This run uses the ASAP7 PDK with modified .lib files. The gates' delay, capacitance and power values were changed, so the results differ from those of the original ASAP7. The other PDK files (.lef, .gds, wire RC) are unchanged.

## src/rtl/pkt_read_master.sv

```systemverilog
// Read master for slave_device: fetches header + payload per packet and streams payload through a skid FIFO.
// Optional MASTER_RD_CSUM_EN adds csum_o/csum_valid (mod-256 payload sum, valid with done).
module pkt_read_master #(
    parameter int RD_LAT     = 2,
    parameter int FIFO_DEPTH = 4,
    parameter int LEN_W      = 8
) (
    input  logic             clk,
    input  logic             rst_l,
    input  logic             start,
    input  logic [LEN_W-1:0] pkt_len,
    output logic             ram_rd_rq,
    output logic [15:0]      rd_addr,
    input  logic [7:0]       data_i,
    output logic [15:0]      hdr_o,
    output logic             hdr_valid,
    output logic             hdr_err,
    output logic [7:0]       pay_data,
    output logic             pay_valid,
    input  logic             pay_ready,
    output logic             busy,
    output logic             done
`ifdef MASTER_RD_CSUM_EN
    ,
    output logic [7:0]       csum_o,
    output logic             csum_valid
`endif
);

    localparam int PW = $clog2(FIFO_DEPTH);
    localparam int CW = $clog2(FIFO_DEPTH + 1);

    typedef enum logic [1:0] {S_IDLE, S_HDR, S_PAY, S_DRAIN} state_t;
    typedef enum logic [1:0] {C_HI, C_LO, C_PAY} cls_t;

    state_t        state;
    logic [15:0]   last_addr;
    logic          vld_p [0:RD_LAT];
    cls_t          cls_p [0:RD_LAT];
    logic [7:0]    mem [0:FIFO_DEPTH-1];
    logic [PW-1:0] wr_ptr, rd_ptr;
    logic [CW-1:0] count;
    logic [7:0]    prev_lo;
    logic          first_pkt;

    logic push, pop, start_acc, can_issue, drain_pend;
    int   inflight;

    function automatic logic hdr_seq_ok(input logic [7:0] prev, input logic [7:0] cur);
        return cur == 8'(prev + 8'd1);
    endfunction

    assign start_acc = (state == S_IDLE) && start;
    assign push      = vld_p[RD_LAT] && (cls_p[RD_LAT] == C_PAY);
    assign pop       = pay_valid && pay_ready;
    assign pay_valid = (count != '0);
    assign pay_data  = mem[rd_ptr];

    // Credit: a payload read may issue only if a FIFO slot is reserved for it, counting every payload tag still in flight.
    always_comb begin
        inflight   = 0;
        drain_pend = 1'b0;
        for (int i = 0; i <= RD_LAT; i++)
            if (vld_p[i] && (cls_p[i] == C_PAY)) inflight = inflight + 1;
        for (int i = 0; i < RD_LAT; i++)
            drain_pend = drain_pend | vld_p[i];
        can_issue = (FIFO_DEPTH - int'(count) - inflight) > 0;
    end

    // Issue stage: vld_p[0]/cls_p[0] describe the address on the bus this cycle
    always_ff @(posedge clk or negedge rst_l) begin
        if (!rst_l) begin
            state     <= S_IDLE;
            ram_rd_rq <= 1'b0;
            rd_addr   <= '0;
            last_addr <= '0;
            busy      <= 1'b0;
            done      <= 1'b0;
`ifdef MASTER_RD_CSUM_EN
            csum_valid <= 1'b0;
`endif
            for (int i = 0; i <= RD_LAT; i++) begin
                vld_p[i] <= 1'b0;
                cls_p[i] <= C_HI;
            end
        end else begin
            done     <= 1'b0;
`ifdef MASTER_RD_CSUM_EN
            csum_valid <= 1'b0;
`endif
            vld_p[0] <= 1'b0;
            cls_p[0] <= C_HI;
            for (int i = 1; i <= RD_LAT; i++) begin
                vld_p[i] <= vld_p[i-1];
                cls_p[i] <= cls_p[i-1];
            end
            case (state)
                S_IDLE: if (start) begin
                    last_addr <= 16'(pkt_len) + 16'd1;
                    busy      <= 1'b1;
                    ram_rd_rq <= 1'b1;
                    rd_addr   <= '0;
                    vld_p[0]  <= 1'b1;
                    cls_p[0]  <= C_HI;
                    state     <= S_HDR;
                end
                S_HDR: begin
                    rd_addr  <= 16'd1;
                    vld_p[0] <= 1'b1;
                    cls_p[0] <= C_LO;
                    state    <= S_PAY;
                end
                S_PAY: begin
                    if (rd_addr == last_addr) begin
                        ram_rd_rq <= 1'b0;
                        rd_addr   <= '0;
                        state     <= S_DRAIN;
                    end else if (can_issue) begin
                        rd_addr  <= rd_addr + 16'd1;
                        vld_p[0] <= 1'b1;
                        cls_p[0] <= C_PAY;
                    end
                end
                S_DRAIN: if (!drain_pend) begin
                    // Last tag is being captured this edge, so done lines up with its FIFO entry
                    done  <= 1'b1;
                    busy  <= 1'b0;
                    state <= S_IDLE;
`ifdef MASTER_RD_CSUM_EN
                    csum_valid <= 1'b1;
`endif
                end
                default: state <= S_IDLE;
            endcase
        end
    end

    // Capture stage: vld_p[RD_LAT] marks the byte currently on data_i
    always_ff @(posedge clk or negedge rst_l) begin
        if (!rst_l) begin
            hdr_o     <= '0;
            hdr_valid <= 1'b0;
            hdr_err   <= 1'b0;
            prev_lo   <= '0;
            first_pkt <= 1'b1;
            wr_ptr    <= '0;
            rd_ptr    <= '0;
            count     <= '0;
            for (int i = 0; i < FIFO_DEPTH; i++) mem[i] <= '0;
`ifdef MASTER_RD_CSUM_EN
            csum_o <= '0;
`endif
        end else begin
            hdr_valid <= 1'b0;
            if (vld_p[RD_LAT]) begin
                case (cls_p[RD_LAT])
                    C_HI: hdr_o[15:8] <= data_i;
                    C_LO: begin
                        hdr_o[7:0] <= data_i;
                        hdr_valid  <= 1'b1;
                        if (!first_pkt && !hdr_seq_ok(prev_lo, data_i)) hdr_err <= 1'b1;
                        prev_lo    <= data_i;
                        first_pkt  <= 1'b0;
                    end
                    default: ;
                endcase
            end
            if (push) begin
                mem[wr_ptr] <= data_i;
                wr_ptr      <= wr_ptr + PW'(1);
            end
            if (pop) rd_ptr <= rd_ptr + PW'(1);
            if (push && !pop)      count <= count + CW'(1);
            else if (!push && pop) count <= count - CW'(1);
`ifdef MASTER_RD_CSUM_EN
            if (start_acc)  csum_o <= '0;
            else if (push)  csum_o <= csum_o + data_i;
`endif
        end
    end

    a_no_overflow: assert property (@(posedge clk) disable iff (!rst_l)
        !(push && !pop && (count == CW'(FIFO_DEPTH))));

endmodule

```

## config.mk

```make
export PLATFORM = asap7
export DESIGN_NAME = pkt_read_master
export DESIGN_NICKNAME = d
export VERILOG_FILES = /design/src/rtl/pkt_read_master.sv
export SDC_FILE = /design/constraint.sdc
export NUM_CORES = 1
export LEC_CHECK = 0
export BUFFER_PORTS_ARGS = -buffer_cell BUFx2_ASAP7_75t_R
export CAP_MARGIN = 20
export CORE_MARGIN = 0.75
export CORE_UTILIZATION = 54
export CORNER = WC
export DETAILED_ROUTE_END_ITERATION = 8
export GPL_ROUTABILITY_DRIVEN = 1
export PLACE_DENSITY = 0.83
export SLEW_MARGIN = 40
export SYNTH_ARGS = -nofsm -noshare
export SYNTH_HDL_FRONTEND = slang
export SYNTH_SLANG_ARGS = --single-unit
export WC_NLDM_LIB_FILES = /design/modified/asap7sc7p5t_AO_RVT_SS_nldm_211120.lib /design/modified/asap7sc7p5t_INVBUF_RVT_SS_nldm_220122.lib /design/modified/asap7sc7p5t_OA_RVT_SS_nldm_211120.lib /design/modified/asap7sc7p5t_SIMPLE_RVT_SS_nldm_211120.lib /design/modified/asap7sc7p5t_SEQ_RVT_SS_nldm_220123.lib
```

## constraint.sdc

```tcl
# times in ps, capacitances in fF
create_clock -name clk -period 361 [get_ports clk]
set_input_delay 72.2 -clock clk [delete_from_list [all_inputs] [get_ports clk]]
set_output_delay 72.2 -clock clk [all_outputs]
set_load 2 [all_outputs]
```

## asap7_excerpts/config.mk

```make
# Excerpt of asap7/config.mk
# A value set with ?= is a default, which the design's own settings replace.
export DONT_USE_CELLS          = *x1p*_ASAP7* *xp*_ASAP7*
export DONT_USE_CELLS          += SDF* ICG*
export PLACE_DENSITY ?= 0.60
export MIN_ROUTING_LAYER       ?= M2
export MIN_CLK_ROUTING_LAYER   ?= M4
export MAX_ROUTING_LAYER       ?= M7
```

## asap7_excerpts/tech.lef

```lef
# Excerpt of asap7/lef/asap7_tech_1x_201209.lef
LAYER M1
  TYPE ROUTING ;
  DIRECTION VERTICAL ;
  PITCH 0.036 ;
  WIDTH 0.018 ;
END M1
LAYER M2
  TYPE ROUTING ;
  DIRECTION HORIZONTAL ;
  WIDTH 0.018 ;
  PITCH 0.045 0.036 ;
END M2
LAYER M3
  TYPE ROUTING ;
  DIRECTION VERTICAL ;
  PITCH 0.036 ;
  WIDTH 0.018 ;
END M3
LAYER M4
  TYPE ROUTING ;
  DIRECTION HORIZONTAL ;
  PITCH 0.048 ;
  WIDTH 0.024 ;
END M4
LAYER M5
  TYPE ROUTING ;
  DIRECTION VERTICAL ;
  PITCH 0.048 ;
  WIDTH 0.024 ;
END M5
LAYER M6
  TYPE ROUTING ;
  DIRECTION HORIZONTAL ;
  PITCH 0.064 ;
  WIDTH 0.032 ;
END M6
LAYER M7
  TYPE ROUTING ;
  DIRECTION VERTICAL ;
  PITCH 0.064 ;
  WIDTH 0.032 ;
  TYPE ROUTING ;
  DIRECTION VERTICAL ;
END M7
# Excerpt of asap7/lef/asap7sc7p5t_28_R_1x_220121a.lef
SITE asap7sc7p5t
  CLASS CORE ;
  SIZE 0.054 BY 0.270 ;
END asap7sc7p5t
```

## asap7_excerpts/setRC.tcl

```tcl
# Excerpt of asap7/setRC.tcl
# Resistance in kohm and capacitance in fF, per um of wire. Final timing uses extracted values instead.
set_layer_rc -layer M2 -resistance 4.62311E-02 -capacitance 1.84542E-01
set_layer_rc -layer M3 -resistance 3.63251E-02 -capacitance 1.53955E-01
set_layer_rc -layer M4 -resistance 2.03083E-02 -capacitance 1.89434E-01
set_layer_rc -layer M5 -resistance 1.93005E-02 -capacitance 1.71593E-01
set_layer_rc -layer M6 -resistance 1.18619E-02 -capacitance 1.76146E-01
set_layer_rc -layer M7 -resistance 1.25311E-02 -capacitance 1.47030E-01
set_wire_rc -signal -resistance 3.23151E-02 -capacitance 1.73323E-01
set_wire_rc -clock -resistance 5.13971E-02 -capacitance 1.44549E-01
```

## asap7_excerpts/modified/cells.lib

```liberty
/* modified .lib: these are not the original PDK's values */
/* Excerpt of the modified library that the flow read. It holds, for a selection of cell families,
   the type with the most total area after synthesis of run 1. It also covers part of the worst
   setup path after layout of run 1. Delay tables are given for some arcs of that path, cut to the
   rows and columns near its slews and loads. Where several tables fit an arc's edges, the slowest
   sets its delay; tables that set no delay on this path are left out. The other tables are samples,
   cut to their first index points. All files have the units and conditions of the first. Other
   cells, attributes and tables are omitted. */
/* /design/modified/asap7sc7p5t_AO_RVT_SS_nldm_211120.lib (modified) */
library (asap7sc7p5t_AO_RVT_SS_nldm_211120) {
  delay_model : table_lookup;
  capacitive_load_unit (1,ff);
  leakage_power_unit : "1pW";
  time_unit : "1ps";
  voltage_unit : "1V";
  nom_voltage : 0.63;
  lu_table_template (delay_template_7x7_x1) {
    variable_1 : input_net_transition;
    variable_2 : total_output_net_capacitance;
  }
  power_lut_template (power_template_7x7_x1) {
    variable_1 : input_transition_time;
    variable_2 : total_output_net_capacitance;
  }
  cell (AO21x1_ASAP7_75t_R) {
    area : 0.08748;
    leakage_power () {
      value : 861.608;
    }
    pin (Y) {
      direction : output;
      function : "(A1 * A2) + (B)";
      timing () {
        related_pin : "A1";
        timing_sense : positive_unate;
        timing_type : combinational;
        cell_rise (delay_template_7x7_x1) {
          index_1 ("5, 10, 20");
          index_2 ("0.72, 1.44, 2.88");
          values ( \
            "16.4354, 19.9327, 26.3762", \
            "17.2764, 20.7758, 27.2183", \
            "18.9031, 22.3797, 28.8243" \
          );
        }
      }
      internal_power () {
        related_pin : "B";
        when : "(!A1 * !A2)";
        rise_power (power_template_7x7_x1) {
          index_1 ("5, 10, 20");
          index_2 ("0.72, 1.44, 2.88");
          values ( \
            "0.0511918, 0.0528711, 0.0541545", \
            "0.0497089, 0.0514532, 0.0528579", \
            "0.0469825, 0.0485259, 0.0502735" \
          );
        }
      }
    }
    pin (A1) {
      direction : input;
      capacitance : 0.576247;
      rise_capacitance : 0.576247;
      fall_capacitance : 0.567907;
    }
    pin (A2) {
      direction : input;
      capacitance : 0.591642;
      rise_capacitance : 0.591376;
      fall_capacitance : 0.591642;
    }
    pin (B) {
      direction : input;
      capacitance : 0.592638;
      rise_capacitance : 0.588382;
      fall_capacitance : 0.592638;
    }
  }
}
/* /design/modified/asap7sc7p5t_INVBUF_RVT_SS_nldm_220122.lib (modified) */
library (asap7sc7p5t_INVBUF_RVT_SS_nldm_211120) {
  lu_table_template (delay_template_7x7_x1) {
    variable_1 : input_net_transition;
    variable_2 : total_output_net_capacitance;
  }
  cell (BUFx2_ASAP7_75t_R) {
    area : 0.0729;
    leakage_power () {
      value : 1206.98;
    }
    pin (Y) {
      direction : output;
      function : "A";
      timing () {
        related_pin : "A";
        timing_sense : positive_unate;
        timing_type : combinational;
        cell_rise (delay_template_7x7_x1) {
          index_1 ("5, 10, 20");
          index_2 ("1.44, 2.88");
          values ( \
            "14.6443, 17.8229", \
            "15.7825, 18.9754", \
            "17.9382, 21.1022" \
          );
        }
      }
    }
    pin (A) {
      direction : input;
      capacitance : 0.460915;
      rise_capacitance : 0.460915;
      fall_capacitance : 0.460801;
    }
  }
  cell (INVx1_ASAP7_75t_R) {
    area : 0.04374;
    leakage_power () {
      value : 678.872;
    }
    pin (Y) {
      direction : output;
      function : "!A";
      timing () {
        related_pin : "A";
        timing_sense : negative_unate;
        timing_type : combinational;
        cell_rise (delay_template_7x7_x1) {
          index_1 ("5, 10, 20");
          index_2 ("0.72, 1.44, 2.88");
          values ( \
            "8.94243, 13.161, 21.4908", \
            "10.535, 14.7826, 23.122", \
            "13.689, 18.0259, 26.384" \
          );
        }
      }
    }
    pin (A) {
      direction : input;
      capacitance : 0.503526;
      rise_capacitance : 0.503526;
      fall_capacitance : 0.502957;
    }
  }
}
/* /design/modified/asap7sc7p5t_OA_RVT_SS_nldm_211120.lib (modified) */
library (asap7sc7p5t_OA_RVT_SS_nldm_211120) {
  lu_table_template (delay_template_7x7_x1) {
    variable_1 : input_net_transition;
    variable_2 : total_output_net_capacitance;
  }
  cell (OA21x2_ASAP7_75t_R) {
    area : 0.10206;
    leakage_power () {
      value : 2171.24;
    }
    pin (Y) {
      direction : output;
      function : "(A1 * B) + (A2 * B)";
    }
    pin (A1) {
      direction : input;
      capacitance : 0.513005;
      rise_capacitance : 0.508331;
      fall_capacitance : 0.513005;
    }
    pin (A2) {
      direction : input;
      capacitance : 0.542924;
      rise_capacitance : 0.542924;
      fall_capacitance : 0.542145;
    }
    pin (B) {
      direction : input;
      capacitance : 0.531608;
      rise_capacitance : 0.531608;
      fall_capacitance : 0.525547;
    }
  }
  cell (OA22x2_ASAP7_75t_R) {
    area : 0.1458;
    pin (Y) {
      direction : output;
      function : "(A1 * B1) + (A1 * B2) + (A2 * B1) + (A2 * B2)";
      timing () {
        related_pin : "B1";
        timing_sense : positive_unate;
        timing_type : combinational;
        when : "(A1 * !A2 * !B2)";
        cell_rise (delay_template_7x7_x1) {
          index_1 ("10, 20");
          index_2 ("1.44, 2.88");
          values ( \
            "33.7787, 39.6807", \
            "36.5049, 42.3968" \
          );
        }
      }
    }
    pin (A1) {
      direction : input;
      capacitance : 0.505509;
      rise_capacitance : 0.501384;
      fall_capacitance : 0.505509;
    }
    pin (A2) {
      direction : input;
      capacitance : 0.543659;
      rise_capacitance : 0.543593;
      fall_capacitance : 0.543659;
    }
    pin (B1) {
      direction : input;
      capacitance : 0.46075;
      rise_capacitance : 0.46075;
      fall_capacitance : 0.460359;
    }
    pin (B2) {
      direction : input;
      capacitance : 0.51334;
      rise_capacitance : 0.51334;
      fall_capacitance : 0.508141;
    }
  }
}
/* /design/modified/asap7sc7p5t_SIMPLE_RVT_SS_nldm_211120.lib (modified) */
library (asap7sc7p5t_SIMPLE_RVT_SS_nldm_211120) {
  lu_table_template (delay_template_7x7_x1) {
    variable_1 : input_net_transition;
    variable_2 : total_output_net_capacitance;
  }
  power_lut_template (power_template_7x7_x1) {
    variable_1 : input_transition_time;
    variable_2 : total_output_net_capacitance;
  }
  cell (AND3x1_ASAP7_75t_R) {
    area : 0.08748;
    leakage_power () {
      value : 753.9;
    }
    pin (Y) {
      direction : output;
      function : "(A * B * C)";
    }
    pin (A) {
      direction : input;
      capacitance : 0.652915;
      rise_capacitance : 0.650985;
      fall_capacitance : 0.652915;
    }
    pin (B) {
      direction : input;
      capacitance : 0.608248;
      rise_capacitance : 0.608248;
      fall_capacitance : 0.597361;
    }
    pin (C) {
      direction : input;
      capacitance : 0.607308;
      rise_capacitance : 0.607308;
      fall_capacitance : 0.594317;
    }
  }
  cell (AND5x1_ASAP7_75t_R) {
    area : 0.11664;
    pin (Y) {
      direction : output;
      function : "(A * B * C * D * E)";
      timing () {
        related_pin : "E";
        timing_sense : positive_unate;
        timing_type : combinational;
        cell_rise (delay_template_7x7_x1) {
          index_1 ("10, 20, 40");
          index_2 ("5.76, 11.52");
          values ( \
            "62.2401, 87.5435", \
            "63.5565, 88.8722", \
            "65.7361, 91.0584" \
          );
        }
      }
    }
    pin (A) {
      direction : input;
      capacitance : 0.572419;
      rise_capacitance : 0.57034;
      fall_capacitance : 0.572419;
    }
    pin (B) {
      direction : input;
      capacitance : 0.515372;
      rise_capacitance : 0.515372;
      fall_capacitance : 0.504116;
    }
    pin (C) {
      direction : input;
      capacitance : 0.513797;
      rise_capacitance : 0.513797;
      fall_capacitance : 0.500532;
    }
    pin (D) {
      direction : input;
      capacitance : 0.513454;
      rise_capacitance : 0.513454;
      fall_capacitance : 0.500927;
    }
    pin (E) {
      direction : input;
      capacitance : 0.558698;
      rise_capacitance : 0.558698;
      fall_capacitance : 0.543441;
    }
  }
  cell (MAJx2_ASAP7_75t_R) {
    area : 0.13122;
    leakage_power () {
      value : 1399.14;
    }
    pin (Y) {
      direction : output;
      function : "(A * B) + (A * C) + (B * C)";
      timing () {
        related_pin : "A";
        timing_sense : positive_unate;
        timing_type : combinational;
        cell_rise (delay_template_7x7_x1) {
          index_1 ("5, 10");
          index_2 ("1.44, 2.88");
          values ( \
            "20.6115, 24.4397", \
            "21.603, 25.4205" \
          );
        }
      }
    }
    pin (A) {
      direction : input;
      capacitance : 0.572556;
      rise_capacitance : 0.572262;
      fall_capacitance : 0.572556;
    }
    pin (B) {
      direction : input;
      capacitance : 1.07762;
      rise_capacitance : 1.06896;
      fall_capacitance : 1.07762;
    }
    pin (C) {
      direction : input;
      capacitance : 0.9091;
      rise_capacitance : 0.9091;
      fall_capacitance : 0.907341;
    }
  }
  cell (NAND2x1_ASAP7_75t_R) {
    area : 0.08748;
    leakage_power () {
      value : 540.547;
    }
    pin (Y) {
      direction : output;
      function : "(!A) + (!B)";
      timing () {
        related_pin : "A";
        timing_sense : negative_unate;
        timing_type : combinational;
        cell_rise (delay_template_7x7_x1) {
          index_1 ("5, 10, 20");
          index_2 ("0.72, 1.44");
          values ( \
            "14.3414, 18.8888", \
            "15.9167, 20.5032", \
            "19.3061, 23.8648" \
          );
        }
      }
      internal_power () {
        related_pin : "B";
        rise_power (power_template_7x7_x1) {
          index_1 ("5, 10");
          index_2 ("0.72, 1.44");
          values ( \
            "0.120771, 0.124548", \
            "0.11581, 0.12054" \
          );
        }
      }
    }
    pin (A) {
      direction : input;
      capacitance : 0.795413;
      rise_capacitance : 0.795413;
      fall_capacitance : 0.767481;
    }
    pin (B) {
      direction : input;
      capacitance : 0.795022;
      rise_capacitance : 0.794943;
      fall_capacitance : 0.795022;
    }
  }
  cell (NOR2x1_ASAP7_75t_R) {
    area : 0.08748;
    leakage_power () {
      value : 1325.48;
    }
    pin (Y) {
      direction : output;
      function : "(!A * !B)";
      timing () {
        related_pin : "B";
        timing_sense : negative_unate;
        timing_type : combinational;
        cell_rise (delay_template_7x7_x1) {
          index_1 ("40, 80");
          index_2 ("0.72, 1.44, 2.88");
          values ( \
            "16.1896, 21.2209, 29.1986", \
            "20.0789, 26.6962, 37.495" \
          );
        }
      }
    }
    pin (A) {
      direction : input;
      capacitance : 0.987215;
      rise_capacitance : 0.958747;
      fall_capacitance : 0.987215;
    }
    pin (B) {
      direction : input;
      capacitance : 1.00344;
      rise_capacitance : 1.00344;
      fall_capacitance : 1.00163;
    }
  }
  cell (OR2x2_ASAP7_75t_R) {
    area : 0.08748;
    leakage_power () {
      value : 1818.61;
    }
    pin (Y) {
      direction : output;
      function : "(A) + (B)";
    }
    pin (A) {
      direction : input;
      capacitance : 0.444652;
      rise_capacitance : 0.436764;
      fall_capacitance : 0.444652;
    }
    pin (B) {
      direction : input;
      capacitance : 0.457612;
      rise_capacitance : 0.457612;
      fall_capacitance : 0.456666;
    }
  }
  cell (OR3x1_ASAP7_75t_R) {
    area : 0.08748;
    pin (Y) {
      direction : output;
      function : "(A) + (B) + (C)";
      timing () {
        related_pin : "B";
        timing_sense : positive_unate;
        timing_type : combinational;
        cell_fall (delay_template_7x7_x1) {
          index_1 ("20, 40");
          index_2 ("2.88, 5.76");
          values ( \
            "51.7443, 65.0814", \
            "55.4669, 68.818" \
          );
        }
      }
    }
    pin (A) {
      direction : input;
      capacitance : 0.516228;
      rise_capacitance : 0.516228;
      fall_capacitance : 0.515533;
    }
    pin (B) {
      direction : input;
      capacitance : 0.480249;
      rise_capacitance : 0.47405;
      fall_capacitance : 0.480249;
    }
    pin (C) {
      direction : input;
      capacitance : 0.480739;
      rise_capacitance : 0.472341;
      fall_capacitance : 0.480739;
    }
  }
  cell (OR4x1_ASAP7_75t_R) {
    area : 0.10206;
    pin (Y) {
      direction : output;
      function : "(A) + (B) + (C) + (D)";
      timing () {
        related_pin : "B";
        timing_sense : positive_unate;
        timing_type : combinational;
        cell_fall (delay_template_7x7_x1) {
          index_1 ("40, 80");
          index_2 ("0.72, 1.44");
          values ( \
            "51.8118, 57.2402", \
            "58.5274, 64.084" \
          );
        }
      }
    }
    pin (A) {
      direction : input;
      capacitance : 0.520749;
      rise_capacitance : 0.520749;
      fall_capacitance : 0.5181;
    }
    pin (B) {
      direction : input;
      capacitance : 0.479287;
      rise_capacitance : 0.473272;
      fall_capacitance : 0.479287;
    }
    pin (C) {
      direction : input;
      capacitance : 0.475502;
      rise_capacitance : 0.46807;
      fall_capacitance : 0.475502;
    }
    pin (D) {
      direction : input;
      capacitance : 0.493449;
      rise_capacitance : 0.484374;
      fall_capacitance : 0.493449;
    }
  }
  cell (TIEHIx1_ASAP7_75t_R) {
    area : 0.04374;
    leakage_power () {
      value : 0.58683;
    }
    pin (H) {
      direction : output;
      function : "1";
    }
  }
  cell (XNOR2x2_ASAP7_75t_R) {
    area : 0.16038;
    leakage_power () {
      value : 1672.78;
    }
    pin (Y) {
      direction : output;
      function : "(A * B) + (!A * !B)";
      timing () {
        related_pin : "A";
        timing_sense : positive_unate;
        timing_type : combinational;
        when : "B";
        cell_rise (delay_template_7x7_x1) {
          index_1 ("5, 10, 20");
          index_2 ("1.44, 2.88");
          values ( \
            "29.9701, 35.5011", \
            "31.2139, 36.7468", \
            "33.6653, 39.1881" \
          );
        }
      }
    }
    pin (A) {
      direction : input;
      capacitance : 0.748819;
      rise_capacitance : 0.748143;
      fall_capacitance : 0.748819;
    }
    pin (B) {
      direction : input;
      capacitance : 0.712797;
      rise_capacitance : 0.712797;
      fall_capacitance : 0.642128;
    }
  }
}
/* /design/modified/asap7sc7p5t_SEQ_RVT_SS_nldm_220123.lib (modified) */
library (asap7sc7p5t_SEQ_RVT_SS_nldm_220123) {
  lu_table_template (delay_template_7x7) {
    variable_1 : input_net_transition;
    variable_2 : total_output_net_capacitance;
  }
  power_lut_template (passive_power_template_7x1) {
    variable_1 : input_transition_time;
  }
  cell (DFFASRHQNx1_ASAP7_75t_R) {
    area : 0.37908;
    leakage_power () {
      value : 2402.63;
    }
    pin (QN) {
      direction : output;
      function : "IQN";
      timing () {
        related_pin : "CLK";
        timing_sense : non_unate;
        timing_type : rising_edge;
        cell_fall (delay_template_7x7) {
          index_1 ("20, 40");
          index_2 ("1.44, 2.88");
          values ( \
            "75.2315, 86.4521", \
            "80.6859, 91.9141" \
          );
        }
      }
    }
    pin (CLK) {
      direction : input;
      capacitance : 0.360205;
      rise_capacitance : 0.360205;
      fall_capacitance : 0.359719;
      internal_power () {
        when : "(!D * !RESETN * !SETN * !QN)";
        rise_power (passive_power_template_7x1) {
          index_1 ("5, 10");
          values ( \
            "0.15071, 0.149594" \
          );
        }
      }
    }
    pin (D) {
      direction : input;
      capacitance : 0.438083;
      rise_capacitance : 0.438083;
      fall_capacitance : 0.433005;
    }
    pin (RESETN) {
      direction : input;
      capacitance : 0.584341;
      rise_capacitance : 0.584341;
      fall_capacitance : 0.581885;
    }
    pin (SETN) {
      direction : input;
      capacitance : 0.85192;
      rise_capacitance : 0.85192;
      fall_capacitance : 0.851497;
    }
    ff (IQN,IQNN) {
      clear : "!SETN";
      clocked_on : "CLK";
      next_state : "!D";
      preset : "!RESETN";
    }
  }
}
```

Results with the modified .lib:
# Cells and area after synthesis of run 1, for the excerpt's cell types
# synth_cell_usage
cell_type	count	area_um2
DFFASRHQNx1	97	36.771
NAND2x1	51	4.461
AO21x1	43	3.762
OA21x2	36	3.674
XNOR2x2	20	3.208
NOR2x1	36	3.149
INVx1	71	3.106
BUFx2	33	2.406
OR2x2	19	1.662
OR3x1	18	1.575
AND3x1	15	1.312
OR4x1	7	0.714
OA22x2	2	0.292
MAJx2	1	0.131
AND5x1	1	0.117
TIEHIx1	1	0.044
types not in the excerpt (19)	90	11.387
all cells	541	77.770

# Slew, load and delay along the final worst setup path of run 1
# Extracted parasitics: loads include the wires, and delays are computed at the effective capacitance, not at the whole load.
# layout_launch
path_type	register to register
launch_clk_at_ps	52.6
# layout_arcs
cell_type	pins	edge_in_out	wire_delay_in_ps	input_transition_ps	fanout	load_cap_fF	cell_delay_ps
DFFASRHQNx1	CLK to QN	rise to fall	0.0	21.5	4	2.52	83.9
OR4x1	B to Y	fall to fall	0.2	45.0	1	0.69	52.4
OR3x1	C to Y	fall to fall	0.1	18.7	2	1.33	43.5
OR3x1	B to Y	fall to fall	0.2	21.6	4	3.42	54.4
NOR2x1	B to Y	fall to rise	0.3	40.2	2	1.34	20.5
AND5x1	E to Y	rise to rise	0.1	25.6	1	0.54	41.2
OA22x2	B1 to Y	rise to rise	0.0	15.8	1	0.61	31.9
# layout_capture
t_arrival_ps	381.6
required_time_ps	389.7
slack_ps	8.1

Results with the modified .lib:
==> flow_metrics.py, run 1 <==
metrics = {
    "timing": {
        "fin_crit_sh": 0.977,
        "finalSetupViolations": 0,
        "max_slew_margin": 0.505,
        "rsz0062_at_grt": "false",
        "max_slew.worst_pin.slew_ps": 158,
        "hold_viol_final": 0,
        "maxSlewViolCount": 0,
        "layout_min_cycle_time_ps": 353,
        "max_freq_mhz": 2830,
        "clock_skew_ps": 4.11,
    },
    "cts": {
        "cts.sinks": 97,
        "clock_path_buffers": 2,
        "root_buffer": "BUFx4",
        "clock_latency_ps": 54,
        "h-tree-depth": 3,
        "cts_tree": "done",
        "cts_made_buffers": 9,
        "cts.clk_slew.worst_paths_ps": 22,
    },
    "floorplan": {
        "core_area_sq_um": 142,
        "die_w_um": 13.5,
        "std_cell_rows": 44,
        "die_h_um": 13.5,
        "boundaryPins": 66,
        "start_util": 0.546,
        "dieArea_sq_um": 182,
    },
    "synthesis": {
        "async_flop_share": 1.00,
        "yosys_warnings": 1,
        "yosys.area.top_type": "DFFASRHQNx1",
        "netlist_top_cells_count": "97 x DFFASRHQNx1, 71 x INVx1, 51 x NAND2x1",
        "synthAdderAreaFrac": 0.00169,
        "syn_area_per_cell_sq_um": 0.144,
        "synth_comb_area_leader": "compound AO/OA/AOI/OAI gates",
        "synth_compound_area_frac": 0.200,
        "synthFlopType": "DFFASRHQNx1",
        "synthCells": 541,
        "synthesis.area_sq_um": 77.8,
        "synth.distinct_cells": 35,
        "ys_seq_area_frac": 0.473,
        "synth_area_leaders": "DFFASRHQNx1 47%, NAND2x1 5.7%, AO21x1 4.8%",
        "yosysMostFrequentCell": "DFFASRHQNx1",
        "synthXorXnorAreaFrac": 0.0557,
        "yosys_register_bits": 97,
        "synth_simple_gate_area_share": 0.193,
        "synth_top_area_share": 0.473,
    },
    "layout": {
        "multiInputGateArea_sq_um": 35.1,
        "antenna_cells": 0,
        "fillers": 708,
        "final_nets": 744,
        "design_area_sq_um": 92.5,
        "drive_gt1_frac": 0.337,
        "syn_to_final_growth_pct": 18.9,
        "seqCellArea_sq_um": 36.8,
    },
    "drt": {
        "wl_m3_um": 751,
        "post_drt_wl_per_cell_um": 1.79,
        "dr.pass1.iters": 2,
        "wirelength_mm": 1.46,
        "routed_via_density": 6.73,
        "vias": 5496,
        "antenna_left": 0,
        "wl_m4_um": 161,
        "drt-initial-drc-count": 132,
        "wl_m2_um": 505,
        "drc_errors": 0,
    },
    "worst_setup_path": {
        "end_kind": "flop",
        "crit_path_start_kind": "flop",
        "cp.required_ps": 390,
        "path_class": "reg -> reg",
        "worstPathMaxFanout": 4,
        "crit_arrival_ps": 382,
    },
    "worst_hold_path": {
        "hold_class": "in -> reg",
    },
    "power_and_ir_drop": {
        "peakVddDrop_mv": 3.15,
        "p_total_w": 0.00108,
        "leakagePower_nw": 609,
        "p_per_area_nw_per_um2": 11700,
    },
    "placed_design": {
        "dpl-instance-area_sq_um": 90.1,
        "gp_congestion": 0.560,
        "dp_hpwl_mm": 1.08,
        "io_buffers": 65,
    },
    "global_routing": {
        "grt.total_usage": 0.103,
        "first_global_vias": 5156,
        "grt_max_degree": 41,
        "grt_pass1_wl_mm": 2.40,
        "grt_overflow": 0,
    },
    "status": {
        "status": "finished, final reports clean",
    },
    "flow_run": {
        "drv_cap": 0,
    },
}
[through the flow]
step / hold slack (ps) / setup WS (ps) / util / TNS [ps] / instances
after global routing: 22.8 / 0.0886 / 0.649 / 0 / 817
after CTS: 24.6 / 1.19 / 0.644 / 0 / 809
after global placement: 54.7 / 13.2 / 0.632 / 0 / 793
after floorplan: 38.4 / -16.0 / - / -16.0 / 637
after detailed placement: 55.8 / 4.18 / 0.632 / 0 / 793
final: 25.2 / 8.14 / 0.649 / 0 / 817
[power by group]
group / switching (W) / internal (W)
Sequential: 0.0000789 / 0.000276
Combinational: 0.000336 / 0.000280
Clock: 0.0000718 / 0.0000346
[cells by family after synthesis]
| family | after synthesis |
|---|---|
| DFF | 97 |
| adders and majority gates | 1 |
| AOI/OAI and AO/OA | 141 |
| buffers and inverters | 108 |
| and+or+nand+nor | 166 |
| xor gates and xnor gates | 27 |
| other | 1 |
[layout by cell type, fill, tap and decap left out, types with 2 or more instances in the layout]
cell and n:
BUFx2 68, AND4x1 7, OR2x2 19, DFFASRHQNx1 97, NOR2x1 36, NAND3x1 2
OA21x2 36, AO21x1 43, OA22x2 2, OR3x1 18, XNOR2x2 20, OAI22x1 8
BUFx3 44, OAI21x1 12, TIEHIx1 97, XOR2x2 7, BUFx4 9, AO22x1 2
INVx1 70, INVx2 2, OA211x2 20, AO31x2 3, AO32x1 3, OR4x1 7
BUFx6f 3, AOI21x1 9, AND2x2 7, NAND2x1 51, OR5x1 2, AND3x1 15
[cell type report]
cell class | count | area share
sequential | 97 | 0.398
multi-input combinational | 335 | 0.379
timing repair buffer | 112 | 0.0976
tie | 97 | 0.0459
inverter | 72 | 0.0344
tap | 88 | 0.0278
clock buffer | 13 | 0.0145
clock inverter | 3 | 0.00300
[worst max-delay path, stage by stage (launching register included)]
cell and delay [ps]:
DFFASRHQNx1 84, OR4x1 52, OR3x1 44, OR3x1 54
NOR2x1 21, AND5x1 41, OA22x2 32
[state kept, by name, summed over array words and instances, names as in the netlist]
register and count:
last_addr 9, state 2, mem 32, rd_ptr 2, done 1, first_pkt 1, hdr_o 16, hdr_err 1
ram_rd_rq 1, wr_ptr 2, rd_addr 16, vld_p 3, hdr_valid 1, cls_p 6, count 3, busy 1
[per-layer routing]
layer,track usage,part of all wire,vias to the layer above
M1,-,-,2047
M2,0.235,0.34,3032
M3,0.212,0.51,360
M4,0.0264,0.11,57
M5,0.0297,0.031,0
M6,0,0,0
M7,0,0,-
[worst paths after layout]
path / start / end / slack, ps / cells past startpoint
worst max-delay path: rd_addr[8] / rd_addr[15] / 8 / 6
worst min-delay path: pkt_len[0] / last_addr[0] / 25 / 2
worst max register to register: rd_addr[8] / rd_addr[15] / 8 / 6
worst min register to register: cls_p[4] / cls_p[2] / 54 / 1
max in group asynchronous: rst_l / last_addr[7] / 226 / 2
min in group asynchronous: rst_l / wr_ptr[1] / 42 / 1
[timing repair]
item | in CTS | in global routing
endpoints found under the setup margin | 0 | 5
setup buffers | 0 | 8
hold buffers | 0 | 0
hold endpoints to repair | 0 | 0
gates resized for setup | 0 | 1
(Power assumes the default switching activity.)
==> inputs of run 2 (changes only) <==
--- a/config.mk
+++ b/config.mk
@@ -8,12 +8,12 @@
 export BUFFER_PORTS_ARGS = -buffer_cell BUFx2_ASAP7_75t_R
 export CAP_MARGIN = 20
 export CORE_MARGIN = 0.75
-export CORE_UTILIZATION = 54
+export CORE_UTILIZATION = 47
 export CORNER = WC
 export DETAILED_ROUTE_END_ITERATION = 8
 export GPL_ROUTABILITY_DRIVEN = 1
-export PLACE_DENSITY = 0.83
-export SLEW_MARGIN = 40
+export PLACE_DENSITY = 0.74
+export SLEW_MARGIN = 10
 export SYNTH_ARGS = -nofsm -noshare
 export SYNTH_HDL_FRONTEND = slang
 export SYNTH_SLANG_ARGS = --single-unit
Results with the modified .lib:
==> run 2 against run 1 <==
Effect of this change: global-route usage shrank 1.4 points; power is 0.69% higher; worst hold slack got worse by 0.86 ps; design area did not move; clock-buffer cell count increased by 1; critical endpoint is now rd_addr[13].
==> flow_metrics.py, run 2 (synthesis results as in run 1) <==
metrics = {
    "global_routing": {
        "busiest_layer": "M2",
        "grt.total_usage": 0.0891,
        "grt_use_m4": 0.0204,
        "grtUsagem2": 0.216,
        "m3_usage": 0.171,
        "grt_pass1_wl_mm": 2.39,
        "grt_max_degree": 39,
        "grt_overflow": 0,
        "first_global_vias": 4964,
    },
    "timing": {
        "finalSetupViolations": 0,
        "fin_crit_sh": 0.983,
        "tns_ps": 0,
        "max_slew.worst_pin.slew_ps": 125,
        "rsz0062_at_grt": "false",
        "layout_min_cycle_time_ps": 355,
        "clock_skew_ps": 3.47,
        "max_slew_margin": 0.608,
        "hold_viol_final": 0,
        "maxSlewViolCount": 0,
        "max_freq_mhz": 2820,
    },
    "power_and_ir_drop": {
        "p_per_area_nw_per_um2": 11700,
        "leakagePower_nw": 608,
        "peakVddDrop_mv": 2.79,
        "p_total_w": 0.00109,
    },
    "drt": {
        "routed_via_density": 6.61,
        "drt-initial-drc-count": 167,
        "drc_errors": 0,
        "dr.pass1.iters": 4,
        "post_drt_wl_per_cell_um": 1.79,
        "wirelength_mm": 1.46,
        "antenna_left": 0,
        "vias": 5375,
    },
    "worst_setup_path": {
        "worstPathMaxFanout": 13,
        "path_class": "reg -> reg",
        "reg2reg_depth": 7,
        "critical_path.top_delay_family": "flip-flops",
        "end_kind": "flop",
        "path_depth": 7,
        "crit_path_start_kind": "flop",
        "path_cells": "XNOR2x2 > AND4x1 > AO31x2 > AO31x2 > BUFx3 > AND4x1 > AO21x1",
        "cp_num_buf_inv": 1,
        "cp.required_ps": 391,
        "slowest_delay_ps": 95,
        "crit_path_top_delay_cell": "DFFASRHQNx1",
        "crit_arrival_ps": 385,
    },
    "worst_hold_path": {
        "hold_class": "in -> reg",
        "hold_depth": 2,
    },
    "cts": {
        "cts.clk_slew.worst_paths_ps": 23,
        "h-tree-depth": 3,
        "cts.sinks": 97,
        "postCtsSetupRepairBufs": 0,
        "cts_made_buffers": 9,
        "clock_latency_ps": 54,
        "root_buffer": "BUFx4",
        "cts_tree": "done",
        "clock_path_buffers": 2,
    },
    "layout": {
        "top_regs": "mem (32), hdr_o (16), rd_addr (16)",
        "largest_reg_flops": 32,
        "seqCellArea_sq_um": 36.8,
        "antenna_cells": 0,
        "final_nets": 734,
        "top_register": "mem",
        "final_cell_mix": "97 x DFFASRHQNx1, 97 x TIEHIx1, 70 x INVx1",
        "post-route-util": 0.567,
        "syn_to_final_growth_pct": 18.9,
        "drive_gt1_frac": 0.328,
        "multiInputGateArea_sq_um": 35.1,
        "fillers": 849,
    },
    "floorplan": {
        "boundaryPins": 66,
        "die_h_um": 14.4,
        "start_util": 0.477,
        "core_area_sq_um": 163,
        "dieArea_sq_um": 206,
        "die_w_um": 14.4,
        "std_cell_rows": 47,
    },
    "placed_design": {
        "dp_hpwl_mm": 1.07,
        "gp_congestion": 0.576,
        "io_buffers": 65,
    },
    "flow_run": {
        "drv_cap": 0,
    },
    "status": {
        "status": "finished, final reports clean",
    },
}
-- run 2: changes by cell type in the layout (fill, tap and decap cells not counted), sizes merged --
| cell | before | now |
|---|---|---|
| INV | 75 | 74 |
| BUF | 125 | 116 |
-- run 2: metrics by stage --
stage	std cells	hold WS [ps]	worst slack [ps]	area, sq um
3_3_place_gp	797	55.5	17.8	90.1
3_5_place_dp	797	55.0	12.8	90.1
6_report	813	24.3	6.17	92.5
2_1_floorplan	637	38.4	-16.0	82.0
4_1_cts	813	22.7	10.5	92.5
5_1_grt	813	21.5	3.05	92.5
-- run 2: final cells by class --
type                            instances  area share
Tap cell                               94      0.0296
Sequential cell                        97       0.398
Clock inverter                          2     0.00221
Timing Repair Buffer                  102      0.0875
Clock buffer                           14      0.0235
Tie cell                               97      0.0459
Inverter                               72      0.0344
Multi-Input combinational cell        335       0.379
-- run 2: routing by layer --
layer	vias to the layer above	part of all wire	wire (um)
M1	2027	-	-
M2	2987	0.39	562
M3	305	0.49	721
M4	56	0.087	127
M5	0	0.032	47
M6	0	0	0
M7	-	0	0
-- run 2: worst register-to-register path, stage delays in order, from the launching register on --
cell and delay, ps:
DFFASRHQNx1 95, XNOR2x2 51, AND4x1 47, AO31x2 27
AO31x2 38, BUFx3 28, AND4x1 31, AO21x1 16
-- run 2: worst paths after layout --
kind                             from           end  slack, ps
setup / recovery           rd_addr[5]   rd_addr[13]          6
hold / removal             pkt_len[0]  last_addr[0]         24
setup reg to reg           rd_addr[5]   rd_addr[13]          6
hold reg to reg              cls_p[4]      cls_p[2]         52
max in group asynchronous       rst_l   rd_addr[15]        246
min in group asynchronous       rst_l      hdr_o[9]         31
-- run 2: power by group --
part | leakage [nW] | total, W | switching [W] | internal [W]
registers | 135 | 0.000360 | 0.0000836 | 0.000276
logic | 443 | 0.000592 | 0.000323 | 0.000268
clock network | 30.1 | 0.000135 | 0.0000750 | 0.0000597
-- run 2: timing repair --
action	4_1_cts	5_1_grt
gates resized for setup	1	0
hold buffers	0	0
endpoints found under the setup margin	8	0
hold endpoints to repair	0	0
==> inputs of run 3 (changes only) <==
--- a/config.mk
+++ b/config.mk
@@ -5,6 +5,7 @@
 export SDC_FILE = /design/constraint.sdc
 export NUM_CORES = 1
 export LEC_CHECK = 0
+export ABC_AREA = 0
 export BUFFER_PORTS_ARGS = -buffer_cell BUFx2_ASAP7_75t_R
 export CAP_MARGIN = 20
 export CORE_MARGIN = 0.75
@@ -13,6 +14,7 @@
 export DETAILED_ROUTE_END_ITERATION = 8
 export GPL_ROUTABILITY_DRIVEN = 1
 export PLACE_DENSITY = 0.74
+export SETUP_SLACK_MARGIN = 30.0
 export SLEW_MARGIN = 10
 export SYNTH_ARGS = -nofsm -noshare
 export SYNTH_HDL_FRONTEND = slang
Results with the modified .lib:
==> run 3 against run 2 <==
Effect of this change: power up 2.5%; worst hold slack improved by 1.6 ps; clock skew is 0.19 ps higher; via count up 4.4%; setup slack better by 13 ps; combinational power increased by 7.6%; first-iteration DRC count down 38%; non-clock buffer count up 30; core utilization up 1.6 points; register-to-register slack gained 13 ps.
==> flow_metrics.py, run 3 (synthesis results as in run 1) <==
metrics = {
    "layout": {
        "antenna_cells": 0,
        "final_nets": 764,
        "drive_gt1_frac": 0.366,
        "final_cell_mix": "97 x DFFASRHQNx1, 97 x TIEHIx1, 67 x INVx1, 67 x BUFx2, 65 x BUFx3",
        "top_register": "mem",
        "seqCellArea_sq_um": 36.8,
        "design_area_sq_um": 95.0,
        "top_regs": "mem (32), hdr_o (16), rd_addr (16)",
        "syn_to_final_growth_pct": 22.2,
        "fillers": 807,
        "largest_reg_flops": 32,
        "multiInputGateArea_sq_um": 35.3,
    },
    "power_and_ir_drop": {
        "p_clk_frac": 0.109,
        "switching_share": 0.443,
        "peakVddDrop_mv": 3.21,
        "p_int_w": 0.000619,
        "switchingPower_w": 0.000493,
        "leakagePower_nw": 649,
        "p_seq_frac": 0.318,
        "pwr-share-comb": 0.572,
        "p_per_area_nw_per_um2": 11700,
    },
    "drt": {
        "vias": 5613,
        "wl_m2_um": 557,
        "wirelength_mm": 1.50,
        "wl_m3_um": 755,
        "antenna_left": 0,
        "dr.pass1.iters": 4,
        "routed_via_density": 6.66,
        "wl_m4_um": 132,
        "post_drt_wl_per_cell_um": 1.78,
        "drc_errors": 0,
        "drt-initial-drc-count": 104,
    },
    "timing": {
        "maxSlewViolCount": 0,
        "finalSetupViolations": 0,
        "max_freq_mhz": 2920,
        "hold_viol_final": 0,
        "setup_slack_ps": 18.8,
        "max_slew_margin": 0.463,
        "layout_min_cycle_time_ps": 342,
        "rsz0062_at_grt": "true",
        "fin_crit_sh": 0.948,
        "max_slew.worst_pin.slew_ps": 172,
        "hold_slack_ps": 25.9,
        "clock_skew_ps": 3.67,
    },
    "global_routing": {
        "grt_overflow": 0,
        "grt_max_degree": 45,
        "grt.total_usage": 0.0901,
        "first_global_vias": 5217,
        "grt_pass1_wl_mm": 2.45,
    },
    "worst_setup_path": {
        "crit_path_top_delay_cell": "DFFASRHQNx1",
        "path_class": "reg -> reg",
        "crit_arrival_ps": 372,
        "slowest_delay_ps": 74,
        "reg2reg_from": "rd_addr[0]",
        "path_cells": "OR4x1 > OR3x1 > OR3x1 > NOR2x1 > AND5x1 > OA22x2",
        "rrSetupSlack_ps": 19,
        "worstReg2RegEnd": "rd_addr[15]",
        "worstPathMaxFanout": 4,
        "end_kind": "flop",
        "crit_top_cell": "OR3x1",
        "crit_path_start_kind": "flop",
        "reg2reg_depth": 6,
        "cp.required_ps": 391,
    },
    "floorplan": {
        "std_cell_rows": 47,
        "dieArea_sq_um": 206,
        "die_h_um": 14.4,
        "core_area_sq_um": 163,
        "die_w_um": 14.4,
        "boundaryPins": 66,
        "start_util": 0.477,
    },
    "status": {
        "status": "finished, final reports clean",
    },
    "placed_design": {
        "dpl-instance-area_sq_um": 90.1,
        "gp_congestion": 0.589,
        "io_buffers": 65,
        "pre_cts_ws_ps": 7.61,
        "dp_hpwl_mm": 1.08,
    },
    "worst_hold_path": {
        "hold_class": "in -> reg",
        "hold_depth": 2,
        "hold_start": "pkt_len[0]",
        "whs_endpoint": "last_addr[0]",
    },
    "flow_run": {
        "drv_cap": 0,
    },
    "cts": {
        "cts_tree": "done",
        "cts.clk_slew.worst_paths_ps": 23,
        "root_buffer": "BUFx4",
        "h-tree-depth": 3,
        "cts.sinks": 97,
        "clock_latency_ps": 53,
        "cts_made_buffers": 9,
        "clock_path_buffers": 2,
    },
}
[run 3: metrics by stage]
stage	total power [W]	utilization	setup TNS [ps]	instances
3_3_place_gp	0.000942	0.553	0	798
5_1_grt	0.00116	0.583	0	843
2_1_floorplan	0.000833	-	-16.0	637
3_5_place_dp	0.000954	0.553	0	798
6_report	0.00111	0.583	0	843
4_1_cts	0.00110	0.576	0	831
[run 3: power groups by stage]
stage	combinational (W)	sequential [W]	clock, W
2_1_floorplan	0.000484	0.000349	0
4_1_cts	0.000624	0.000355	0.000123
3_5_place_dp	0.000595	0.000359	0
6_report	0.000637	0.000354	0.000122
5_1_grt	0.000671	0.000363	0.000130
3_3_place_gp	0.000585	0.000356	0
[run 3: worst max-delay path, delay by kind of cell, from the launching register on]
kind / cells / cell delay [ps]
AND/OR/NAND/NOR: 5 / 213
flip-flops: 1 / 74
AO/OA/AOI/OAI: 1 / 32
[run 3: how the worst max path moves through the flow]
stage                           from           to  slack [ps]  cells past startpoint
after CTS                 rd_addr[1]  rd_addr[15]          21                      6
after floorplan           rd_addr[2]  rd_addr[15]         -16                      7
after global routing      rd_addr[0]  rd_addr[15]          15                      6
after global placement    rd_addr[7]  rd_addr[15]          12                      6
final                     rd_addr[0]  rd_addr[15]          19                      6
after detailed placement  rd_addr[7]  rd_addr[15]           8                      6
[run 3: timing repair]
| item | in CTS | in global routing |
|---|---|---|
| setup endpoints to repair | 21 | 23 |
| pin swaps | 8 | 20 |
| setup buffers | 17 | 12 |
| hold buffers | 0 | 0 |
| gates resized for setup | 6 | 3 |
[run 3: routing by layer]
layer	part of all wire	global-route usage	up-vias
M3	0.50	0.179	319
M4	0.088	0.0243	66
M5	0.035	0.0300	0
M2	0.37	0.207	3141
M6	0	0	0
M7	0	0	-
M1	-	-	2087
[run 3: cell type report]
class	count	share of cell area
clock buffers	14	0.0195
inverters	72	0.0341
multi-input cells	335	0.372
clock inverters	2	0.00184
repair buffers	132	0.113
flip-flops and latches	97	0.387
tie cells	97	0.0446
well taps	94	0.0288
